===== config.mk =====
export PLATFORM = asap7
export DESIGN_NAME = div_unit
export DESIGN_NICKNAME = d
export VERILOG_FILES = /design/src/rtl/div_unit_pkg.sv /design/src/rtl/div_unit.sv
export SDC_FILE = /design/constraint.sdc
export NUM_CORES = 1
export LEC_CHECK = 0
export CAP_MARGIN = 10
export CORE_ASPECT_RATIO = 0.8
export CORE_MARGIN = 1.5
export CORE_UTILIZATION = 55
export CORNER = TC
export DETAILED_ROUTE_END_ITERATION = 10
export DONT_BUFFER_PORTS = 1
export PLACE_DENSITY = 0.72
export REMOVE_ABC_BUFFERS = 1
export SLEW_MARGIN = 5
export SYNTH_ARGS = -nofsm -noshare
export SYNTH_HDL_FRONTEND = slang
export SYNTH_SLANG_ARGS = --single-unit

===== constraint.sdc =====
# times in ps, capacitances in fF
create_clock -name clk -period 430 [get_ports clk]
set_input_delay 64.5 -clock clk [delete_from_list [all_inputs] [get_ports clk]]
set_output_delay 64.5 -clock clk [all_outputs]
set_load 3 [all_outputs]

===== src/rtl/div_unit_pkg.sv =====
// Shared decode constants and state type for the EX-stage divider.
package div_unit_pkg;

  // RV32M funct3 codes for the M extension. The divide group has funct3[2] set.
  localparam logic [2:0] F_MUL    = 3'b000;
  localparam logic [2:0] F_MULH   = 3'b001;
  localparam logic [2:0] F_MULHSU = 3'b010;
  localparam logic [2:0] F_MULHU  = 3'b011;
  localparam logic [2:0] F_DIV    = 3'b100;
  localparam logic [2:0] F_DIVU   = 3'b101;
  localparam logic [2:0] F_REM    = 3'b110;
  localparam logic [2:0] F_REMU   = 3'b111;

  typedef enum logic [1:0] {
    IDLE = 2'd0,
    CALC = 2'd1,
    FIX  = 2'd2,
    DONE = 2'd3
  } div_state_t;

endpackage


===== src/rtl/div_unit.sv =====
// Multi-cycle restoring radix-2 divider for DIV/DIVU/REM/REMU.
// It divides the operand magnitudes, producing one quotient bit per cycle.
// The signs are applied in a single FIX cycle at the end.
// Divide-by-zero and signed overflow complete in one cycle.
module div_unit
  import div_unit_pkg::*;
#(
  parameter int XLEN = 32
) (
  input  logic            clk,
  input  logic            rst,
  input  logic            start,
  input  logic            flush,
  input  logic [2:0]      funct3,
  input  logic [XLEN-1:0] rs1_value,
  input  logic [XLEN-1:0] rs2_value,
  output logic            busy,
  output logic            done,
  output logic [XLEN-1:0] div_out
);

  localparam int CNT_W = $clog2(XLEN) + 1;
  localparam logic [XLEN-1:0] MIN_NEG = {1'b1, {(XLEN-1){1'b0}}};

  function automatic logic [XLEN-1:0] twos_neg(input logic [XLEN-1:0] v);
    return (~v) + {{(XLEN-1){1'b0}}, 1'b1};
  endfunction

  div_state_t state, nstate;

  logic             op_rem_q;
  logic             neg_quo_q;
  logic             neg_rem_q;
  logic [XLEN-1:0]  divisor_q;
  logic [XLEN:0]    rem_q;
  logic [XLEN-1:0]  quo_q;
  logic [CNT_W-1:0] count_q;

  // Operand decode at acceptance time
  logic              in_signed, in_rem, a_neg, b_neg;
  logic              div_zero, sgn_ovf, special, accept;
  logic signed [XLEN-1:0] a_s, b_s;
  logic [XLEN-1:0]   a_mag, b_mag, special_res;

  assign a_s       = rs1_value;
  assign b_s       = rs2_value;
  assign in_signed = (funct3 == F_DIV) || (funct3 == F_REM);
  assign in_rem    = (funct3 == F_REM) || (funct3 == F_REMU);
  assign a_neg     = in_signed && (a_s < 0);
  assign b_neg     = in_signed && (b_s < 0);
  assign a_mag     = a_neg ? twos_neg(rs1_value) : rs1_value;
  assign b_mag     = b_neg ? twos_neg(rs2_value) : rs2_value;
  assign div_zero  = (rs2_value == '0);
  assign sgn_ovf   = in_signed && (rs1_value == MIN_NEG) && (rs2_value == '1);
  assign special   = div_zero || sgn_ovf;
  assign accept    = start && !flush;

  // A zero divisor yields all-ones and the raw dividend.
  // Signed overflow yields the dividend and zero.
  assign special_res = div_zero ? (in_rem ? rs1_value : '1)
                                : (in_rem ? '0 : MIN_NEG);

  // One restoring step: shift the next dividend bit in, then subtract if it fits.
  // The extra remainder bit keeps the compare exact.
  logic [XLEN:0]   rem_sh, rem_diff;
  logic            fits;
  logic [XLEN-1:0] quo_fix, rem_fix, fix_res;

  assign rem_sh   = {rem_q[XLEN-1:0], quo_q[XLEN-1]};
  assign fits     = (rem_sh >= {1'b0, divisor_q});
  assign rem_diff = rem_sh - {1'b0, divisor_q};
  assign quo_fix  = neg_quo_q ? twos_neg(quo_q) : quo_q;
  assign rem_fix  = neg_rem_q ? twos_neg(rem_q[XLEN-1:0]) : rem_q[XLEN-1:0];
  assign fix_res  = op_rem_q ? rem_fix : quo_fix;

  // State register
  always_ff @(posedge clk or posedge rst) begin
    if (rst) state <= IDLE;
    else     state <= nstate;
  end

  // Next-state logic. A flush kills CALC/FIX and blocks a start in IDLE.
  always_comb begin
    nstate = state;
    unique case (state)
      IDLE: if (accept) nstate = special ? DONE : CALC;
      CALC: if (flush) nstate = IDLE;
            else if (count_q == CNT_W'(XLEN - 1)) nstate = FIX;
      FIX:  nstate = flush ? IDLE : DONE;
      DONE: nstate = IDLE;
      default: nstate = IDLE;
    endcase
  end

  // Status outputs decoded from state
  always_comb begin
    busy = (state == CALC) || (state == FIX);
    done = (state == DONE);
  end

  // Datapath: operand capture, iteration, sign fix-up and result register
  always_ff @(posedge clk or posedge rst) begin
    if (rst) begin
      op_rem_q  <= 1'b0;
      neg_quo_q <= 1'b0;
      neg_rem_q <= 1'b0;
      divisor_q <= '0;
      rem_q     <= '0;
      quo_q     <= '0;
      count_q   <= '0;
      div_out   <= '0;
    end else begin
      unique case (state)
        IDLE: if (accept) begin
          op_rem_q  <= in_rem;
          neg_quo_q <= a_neg ^ b_neg;
          neg_rem_q <= a_neg;
          divisor_q <= b_mag;
          rem_q     <= '0;
          quo_q     <= a_mag;
          count_q   <= '0;
          if (special) div_out <= special_res;
        end
        CALC: if (!flush) begin
          rem_q   <= fits ? rem_diff : rem_sh;
          quo_q   <= {quo_q[XLEN-2:0], fits};
          count_q <= count_q + 1'b1;
        end
        FIX: if (!flush) div_out <= fix_res;
        default: ;
      endcase
    end
  end

endmodule


==> flow_summary_export.csv, run 1 <==
group,metric,value,unit
routing,m4_length,718,um
grt,grt_max_degree,68,
timing,setup_ws,0.837,ps
clock_network,htreeDepth,4,
floorplanning,die_area,465,um2
floorplanning,die_x,23.7,um
yosys,synth_area_leaders,"DFFASRHQNx1 (28%), XNOR2x2 (9.2%), AO21x1 (7.5%), OA21x2 (6.4%), XOR2x2 (4.0%)",
routing,drt_iter0_drc,559,
placement,port_buffers,0,
clock_network,cts_buffers,17,
worst_setup_path,crit_path_end_kind,"register",
grt,grt-ovfl-total,0,
worst_setup_path,timing.rr.end,"rem_q[21]",
grt,grt_pass1_vias,13419,
worst_setup_path,ff2ff_setup_slack,0.8,ps
yosys,synth_warnings,1,
yosys,synth_top_area_share,27.8,%
worst_setup_path,critical_path_class,"register to register",
floorplanning,die_h,19.6,um
final_layout,areaGrowthSynthToFinish,12.4,%
yosys,synth_top_area_cell,"DFFASRHQNx1",
power,power,2.66,mW
yosys,yosys_register_bits,139,
min_path,whs_endpoint,"divisor_q[26]",
worst_setup_path,critPathLaunchType,"register",
placement,routabilityCongestion,0.632,
min_path,hold_class,"input pin to register",
min_path,hold_path_depth,3,
routing,vias_per_cell,8.42,
floorplanning,core-area,342,um2
timing,fmax,2330,MHz
power,ir_drop,0.00491,V
yosys,netlist_area,189,um2
final_layout,drive_gt1_share,39.5,%
worst_setup_path,cp_data_required_time,495,ps
grt,grt_first_pass_wirelength,7.31,mm
yosys,synth_cells,1474,
timing,skew,5.98,ps
floorplanning,io_pins,105,
timing,tightest_slew,216,ps
yosys,synth.avg_cell_area,0.129,um2
floorplanning,start_util,55.5,%
clock_network,cts-root-buf,"BUFx4",
yosys,ys_async_sr_fraction,100,%
placement,pre_cts_ws,-21.5,ps
power,leakagePower,179,nW
flow_run,drv_cap,0,
routing,vias,15518,
timing,slew_headroom,32.4,%
clock_network,clk_latency,87,ps
routing,drt-m2-wl,1.70,mm
grt,grt_usage,12.3,%
yosys,synth-main-ff-cell,"DFFASRHQNx1",
routing,antenna_left,0,
timing,hold_violations,0,
timing,min_period,429,ps
clock_network,clockBufferDepth,2,
timing,setup_violations,0,
timing,fin_tns_setup,0,ps
routing,m3WireLength,2.28,mm
final_layout,num_antenna_cells,0,
timing,finalMaxSlewViolations,0,
yosys,synth_cell_type_count,44,
routing,drt-total-wl,4.84,mm
worst_setup_path,crit_arrival,494,ps
worst_setup_path,worstReg2RegStart,"divisor_q[13]",
clock_network,cts_sinks,139,
placement,dp_hpwl,3.71,mm
routing,drc_errors,0,
yosys,yosys.cell_count.top_type,"AO21x1",
yosys,yosys-top-cells-count,"AO21x1 (162), DFFASRHQNx1 (139), INVx1 (125)",
clock_network,clk_pin_slew_worst_paths,16,ps
min_path,hold_path_startpoint,"rs2_value[26]",
power,power_density,12500,nW/um2
worst_setup_path,reg2reg_depth,11,
clock_network,cts_tree,"built",
final_layout,nNetsFinal,1781,
routing,dr.pass1.iters,4,
routing,wl_per_cell,2.63,um
outcome,status,"finished clean",
timing,period_share,99.8,%
timing,rsz0062_at_grt,"yes",
worst_setup_path,cp_max_fo,17,
yosys,synth-seq-area-share,27.8,%
floorplanning,rows,61,
## power by group
group | internal (mW) | switching (mW)
combinational | 0.814 | 0.789
clock | 0.247 | 0.157
sequential | 0.532 | 0.124
## layout make-up
cell class              instances  area (um2)
clock buffers                  29        5.25
tie cells                     139        6.08
multi-input cells            1114         124
flip-flops and latches        139        52.7
well taps                     122        3.56
fillers                      1881         129
repair buffers                172        15.6
inverters                     126        5.57
clock inverters                 3       0.233
## worst max-delay path: stages, from the launching register on
cell and delay, ps:
DFFASRHQNx1 72, XNOR2x2 43, AND2x2 25, AND3x1 22, OA31x2 30, OR4x1 38
OA22x2 28, AO221x2 49, BUFx6f 33, BUFx3 23, NAND3x1 12, AO32x1 26
## state kept, by name, indices dropped and copies added (netlist names)
| signal | flops |
|---|---|
| count_q | 6 |
| div_out | 32 |
| divisor_q | 32 |
| neg_quo_q | 1 |
| neg_rem_q | 1 |
| op_rem_q | 1 |
| quo_q | 32 |
| rem_q | 32 |
| state | 2 |
## layout by cell type (no fill, tap or decap), types with 28 or more instances in the layout
| cell type | instances |
|---|---|
| AND3x1 | 70 |
| AO32x1 | 38 |
| XNOR2x2 | 109 |
| NAND3x1 | 28 |
| OR2x2 | 32 |
| NAND2x1 | 78 |
| OAI21x1 | 29 |
| OA211x2 | 51 |
| DFFASRHQNx1 | 139 |
| BUFx3 | 146 |
| AND4x1 | 37 |
| OR3x1 | 83 |
| AND2x2 | 83 |
| INVx1 | 124 |
| TIEHIx1 | 139 |
| OA21x2 | 118 |
| XOR2x2 | 47 |
| AO21x1 | 161 |
## layer usage
metal | GRT usage, % | part of all wire (%)
M2 | 29.8 | 35
M3 | 23.7 | 47
M4 | 3.86 | 15
M5 | 2.68 | 3.1
M6 | 0 | 0.041
M7 | 0 | 0
## through the flow
stage / hold WS, ps / cell area, um2 / utilization, % / cells
3_3_place_gp: 58.6 / 205 / 60.1 / 1788
5_1_grt: 0.297 / 213 / 62.4 / 1844
4_1_cts: 0.00197 / 212 / 62.0 / 1831
6_report: 3.39 / 213 / 62.4 / 1844
2_1_floorplan: 55.9 / 188 / - / 1518
3_5_place_dp: 58.7 / 205 / 60.1 / 1788
## cells by family after synthesis
group / Yosys count / share of synthesized area [%]
XOR/XNOR: 156 / 13.2
AND/OR/NAND/NOR: 466 / 23.4
buffers and inverters: 220 / 6.73
adder cells (fa/ha/maj): 9 / 0.662
AO/OA/AOI/OAI: 483 / 28.2
other: 1 / 0.0231
flip-flops: 139 / 27.8
## worst max-delay path by stage
stage	start	to
after detailed placement	rs2_value[4]	div_out[22]
after floorplan	state[0]	quo_q[12]
after CTS	rem_q[27]	rem_q[4]
after global placement	rs2_value[4]	div_out[22]
final	divisor_q[13]	rem_q[21]
after global routing	rem_q[16]	rem_q[2]
## what timing repair did
action | 4_1_cts | 5_1_grt
pin swaps | 0 | 13
setup endpoints to repair | 3 | 24
hold buffers | 10 | 3
setup buffers | 1 | 10
gates resized for setup | 1 | 5
gates cloned | 0 | 0
hold endpoints to repair | 63 | 4
No activity file was read; power rests on OpenSTA's default activity.
==> inputs of run 2 (changes only) <==
CTS_BUF_LIST = BUFx4_ASAP7_75t_R   (was unset)
==> run 2 against run 1 <==
  * The flow now finishes with violations (setup timing)
  * Sequential power fell by 0.8%
  * Highest routed layer is now M5
  * First-iteration DRC count fell by 9.8%
  * Non-clock buffer count rose by 6
  * Hold slack improved by 2.4 ps
  * Clock-buffer cell count fell by 9
  * Register-to-register slack got worse by 4 ps
  * Critical endpoint is now rem_q[4]
  * Via count rose by 0.23%
  * Final cell count rose by 0.33%
  * Die area did not move
==> flow_summary_export.csv, run 2 (same netlist as run 1, synthesis figures left out) <==
group,metric,value,unit
floorplanning,rows,61,
grt,use_m4,3.79,%
timing,setup_violations,3,
worst_setup_path,crit_path_end_kind,"register",
grt,grt_first_pass_wirelength,7.24,mm
grt,grt_max_degree,68,
final_layout,final_common_cell,"AO21x1",
timing,setup_ws,-3.27,ps
routing,wl_per_cell,2.62,um
power,leakagePower,178,nW
grt,grt_usage,12.1,%
clock_network,cts_sinks,139,
worst_setup_path,max_stage_delay,76,ps
final_layout,areaGrowthSynthToFinish,11.9,%
power,p_sw,1.07,mW
timing,period_share,101,%
worst_setup_path,cp_common_cell,"BUFx6f",
power,clkPwrFrac,9.3,%
grt,grt-ovfl-total,0,
routing,vias_per_cell,8.41,
floorplanning,die_area,465,um2
grt,m3_usage,23.5,%
grt,busiest_layer,"M2",
grt,grt_pass1_vias,13311,
worst_setup_path,crit_chain,"XNOR2x2 -> AND4x1 -> AND3x1 -> OA31x2 -> OR4x1 -> OA22x2 -> AO221x2 -> BUFx6f -> BUFx12f -> BUFx6f -> NAND3x1 -> AO32x1",
routing,drc_errors,0,
worst_setup_path,critPathLaunchType,"register",
clock_network,htreeDepth,4,
floorplanning,io_pins,105,
worst_setup_path,cp_max_fo,8,
worst_setup_path,critical_path_class,"register to register",
grt,grtUsagem2,29.9,%
power,swShare,42.0,%
worst_setup_path,timing.rr.end,"rem_q[4]",
flow_run,drv_cap,0,
timing,fmax,2310,MHz
routing,dr.pass1.iters,6,
power,p_int,1.48,mW
outcome,status,"finished with violations",
final_layout,fin_util,62.1,%
power,p_seq_share,25.5,%
clock_network,clockBufferDepth,2,
final_layout,num_antenna_cells,0,
worst_setup_path,ff2ff_setup_slack,-3,ps
timing,hold_violations,0,
outcome,violations,"setup timing",
timing,rsz0062_at_grt,"yes",
min_path,hold_class,"input pin to asynchronous set/reset pin",
timing,tightest_slew,189,ps
clock_network,cts_tree,"built",
placement,dp_hpwl,3.71,mm
worst_setup_path,cp_data_required_time,491,ps
clock_network,clk_latency,80,ps
placement,port_buffers,0,
final_layout,multi_input_comb_area,124,um2
timing,finalMaxSlewViolations,0,
clock_network,clk_pin_slew_worst_paths,24,ps
floorplanning,start_util,55.5,%
worst_setup_path,reg2reg_depth,12,
final_layout,layout_common_cells,"AO21x1 (161), BUFx3 (150), DFFASRHQNx1 (139), TIEHIx1 (139), INVx1 (124)",
placement,routabilityCongestion,0.632,
final_layout,nNetsFinal,1787,
worst_setup_path,slowest_stage,"DFFASRHQNx1",
clock_network,cts_buffers,17,
final_layout,register_area,52.7,um2
routing,drt-total-wl,4.85,mm
final_layout,drive_gt1_share,39.8,%
floorplanning,die_h,19.6,um
power,comb_power_share,65.2,%
worst_setup_path,crit_arrival,494,ps
timing,skew,6.30,ps
final_layout,nFillCells,1893,
routing,drt_iter0_drc,504,
routing,antenna_left,0,
power,power_density,12000,nW/um2
power,ir_drop,0.00463,V
timing,slew_headroom,40.8,%
worst_setup_path,worstReg2RegStart,"rem_q[16]",
routing,vias,15553,
timing,whs,5.83,ps
floorplanning,core-area,342,um2
clock_network,cts-root-buf,"BUFx4",
timing,min_period,433,ps
floorplanning,die_x,23.7,um
## run 2: cell type report
cell class                 instances  share of cell area (%)
clock buffer                      20                   0.963
clock inverter                    12                   0.358
inverter                         126                    2.63
multi-input combinational       1114                    58.6
sequential                       139                    24.9
tap                              122                    1.68
tie                              139                    2.87
timing repair buffer             178                    8.05
## run 2: what timing repair did
action / CTS / global route
endpoints found under the setup margin: 1 / 24
hold buffers: 7 / 3
endpoints found under the hold margin: 49 / 3
gates resized for setup: 1 / 19
gates cloned: 0 / 1
pin swaps: 0 / 26
setup buffers: 0 / 20
## run 2: worst max-delay path by stage
stage                      start     endpoint  slack [ps]  depth (start not counted)
finish                 rem_q[16]     rem_q[4]          -3                         12
global route           rem_q[27]     rem_q[8]          -7                         13
CTS                    rem_q[27]     rem_q[4]         0.3                         12
detailed placement  rs2_value[4]  div_out[22]         -22                          9
global placement    rs2_value[4]  div_out[22]         -17                          9
floorplan               state[0]    quo_q[12]        -247                          5
## run 2: per-stage QoR
step | setup slack [ps] | area [um2] | total power, mW | TNS, ps | cells
floorplan | -247 | 188 | 1.85 | -18367 | 1518
global placement | -17.1 | 205 | 2.21 | -432 | 1788
detailed placement | -21.5 | 205 | 2.22 | -574 | 1788
CTS | 0.342 | 209 | 2.45 | 0 | 1827
global route | -7.30 | 212 | 2.63 | -68.5 | 1850
finish | -3.27 | 212 | 2.55 | -7.87 | 1850
## run 2: critical path, delay by kind of cell (launching register included)
kind | cells | cell delay, ps
and+or+nand+nor | 4 | 92
DFF | 1 | 76
buffers and inverters | 3 | 67
xor gates and xnor gates | 1 | 45
AOI/OAI and AO/OA | 4 | 128
## run 2: metal layers
layer | routed length, um | share of wire, % | up-vias
M3 | 2290 | 47 | 1210
M5 | 145 | 3.0 | 0
M1 | - | - | 5607
M7 | 0 | 0 | -
M6 | 0 | 0 | 0
M4 | 717 | 15 | 128
M2 | 1700 | 35 | 8608
## run 2: power groups by stage
stage	Clock [mW]	Combinational [mW]	Sequential [mW]
2_1_floorplan	0	1.15	0.706
3_3_place_gp	0	1.54	0.662
3_5_place_dp	0	1.56	0.663
4_1_cts	0.237	1.56	0.653
5_1_grt	0.250	1.72	0.661
6_report	0.237	1.66	0.651
==> inputs of run 3 (changes only) <==
ABC_CLOCK_PERIOD_IN_PS = 530   (was unset)
PLACE_DENSITY = 0.83   (was 0.72)
clock period = 530 ps   (was 430 ps; I/O delays follow)
==> run 3 against run 2 <==
  * The run now ends clean
  * Worst setup slack improved by 46 ps
  * Combinational power fell by 33%
  * Final area fell by 6.2%
  * Via count fell by 4.9%
  * Clock-buffer cell count rose by 1
  * Wire length fell by 7.1%
  * Clock skew barely moved
  * Die area did not move
  * Hold slack improved by 0.21 ps
  * Clock power fell by 19%
  * Largest cell class unchanged
==> flow_summary_export.csv, run 3 (same netlist as run 1, synthesis figures left out) <==
group,metric,value,unit
clock_network,clk_pin_slew_worst_paths,23,ps
min_path,hold_class,"input pin to register",
grt,grt_first_pass_wirelength,6.87,mm
floorplanning,io_pins,105,
flow_run,drv_cap,0,
worst_setup_path,ff2ff_setup_slack,43,ps
worst_setup_path,cp_data_required_time,589,ps
final_layout,final_common_cell,"AO21x1",
clock_network,ctsResizeCount,0,
timing,setup_violations,0,
grt,grt_usage,11.4,%
timing,period_share,91.9,%
final_layout,multi_input_comb_area,124,um2
timing,slew_headroom,22.0,%
final_layout,nFillCells,1750,
power,swShare,43.7,%
final_layout,drive_gt1_share,34.6,%
final_layout,nNetsFinal,1654,
grt,busiest_layer,"M2",
worst_setup_path,worstReg2RegStart,"rem_q[25]",
clock_network,cts-root-buf,"BUFx4",
placement,port_buffers,0,
final_layout,design_area,199,um2
routing,m3WireLength,2.17,mm
floorplanning,die_area,465,um2
placement,dp_cells,1685,
final_layout,fin_cells,1716,
routing,antenna_left,0,
placement,place_area,196,um2
timing,rsz0062_at_grt,"no",
final_layout,num_antenna_cells,0,
clock_network,cts_setup_buffers,0,
grt,m3_usage,22.8,%
outcome,status,"finished clean",
clock_network,cts_buffers,17,
clock_network,cts_sinks,139,
min_path,whs_endpoint,"divisor_q[27]",
grt,grtUsagem2,26.8,%
final_layout,register_area,52.7,um2
placement,routabilityCongestion,0.615,
power,comb_power_share,59.4,%
floorplanning,start_util,55.5,%
floorplanning,core-area,342,um2
worst_setup_path,reg2reg_depth,10,
timing,skew,6.34,ps
power,p_sw,0.815,mW
power,leakagePower,154,nW
timing,hold_violations,0,
routing,vias,14798,
power,p_int,1.05,mW
routing,dr.pass1.iters,4,
routing,wl_per_cell,2.63,um
worst_setup_path,critPathLaunchType,"register",
grt,grt_pass1_vias,12943,
routing,drc_errors,0,
min_path,hold_path_depth,2,
timing,min_period,487,ps
worst_setup_path,cp_max_fo,16,
routing,drt-m2-wl,1.44,mm
clock_network,ctsHoldBuffers,0,
worst_setup_path,crit_path_end_kind,"register",
power,clkPwrFrac,10.3,%
clock_network,htreeDepth,4,
timing,tightest_slew,250,ps
timing,finalMaxSlewViolations,0,
final_layout,fin_util,58.2,%
placement,dp_hpwl,3.45,mm
worst_setup_path,critPathLaunch,"rem_q[25]",
routing,drt_iter0_drc,379,
worst_setup_path,critical_path_class,"register to register",
grt,use_m4,3.55,%
clock_network,clockBufferDepth,2,
floorplanning,die_x,23.7,um
grt,grt_max_degree,88,
timing,fin_tns_setup,0,ps
power,p_seq_share,30.3,%
final_layout,layout_common_cells,"AO21x1 (162), DFFASRHQNx1 (139), TIEHIx1 (139), INVx1 (124), OA21x2 (118)",
floorplanning,die_h,19.6,um
clock_network,cts_tree,"built",
clock_network,clk_latency,79,ps
routing,drt-total-wl,4.51,mm
floorplanning,rows,61,
worst_setup_path,timing.rr.end,"rem_q[6]",
worst_setup_path,crit_arrival,546,ps
grt,grt-ovfl-total,0,
final_layout,areaGrowthSynthToFinish,4.97,%
timing,fmax,2050,MHz
min_path,hold_path_startpoint,"rs2_value[27]",
routing,m4_length,747,um
power,power_density,9370,nW/um2
routing,vias_per_cell,8.62,
power,ir_drop,0.00431,V
run 3: changes by cell type in the layout (fill, tap and decap cells not counted), moves of 2 or more:
cell,delta
BUFx2,-10
BUFx3,-109
BUFx12f,-5
BUFx6f,-9
INVx2,-2
run 3: critical path: stages (launching register included):
cell and delay (ps):
DFFASRHQNx1 80, XNOR2x2 41, AND4x1 46, AND5x1 44
AND5x1 50, AO32x1 27, OR2x2 21, AO221x2 59
BUFx6f 38, AND4x1 34, AO221x1 22
run 3: area by class of cell:
class	instances	share of cell area, %
well taps	122	1.79
multi-input cells	1114	62.3
clock inverters	10	0.337
clock buffers	21	1.08
inverters	126	2.80
repair buffers	45	2.10
tie cells	139	3.06
flip-flops and latches	139	26.5
run 3: power groups by stage:
stage / Clock (mW) / Sequential (mW) / Combinational (mW)
final: 0.193 / 0.564 / 1.11
after global placement: 0 / 0.569 / 1.08
after global routing: 0.203 / 0.573 / 1.15
after CTS: 0.193 / 0.563 / 1.10
after detailed placement: 0 / 0.571 / 1.10
after floorplan: 0 / 0.573 / 0.929
run 3: how the worst max path moves through the flow:
stage / end / slack [ps]
finish: rem_q[6] / 43
global route: rem_q[6] / 36
floorplan: quo_q[12] / -147
detailed placement: div_out[3] / 28
global placement: div_out[2] / 33
CTS: rem_q[6] / 51
run 3: per-layer routing:
layer,share of wire [%],vias to the layer above
M1,-,5340
M2,32,8089
M3,48,1258
M4,17,111
M5,3.2,0
M6,0,0
M7,0,-
run 3: per-stage QoR:
step	power, mW	worst slack, ps	hold WS [ps]
global placement	1.65	32.7	57.4
floorplan	1.50	-147	55.9
global route	1.93	36.3	0.786
detailed placement	1.67	27.8	58.8
finish	1.86	42.9	6.04
CTS	1.86	50.6	2.53
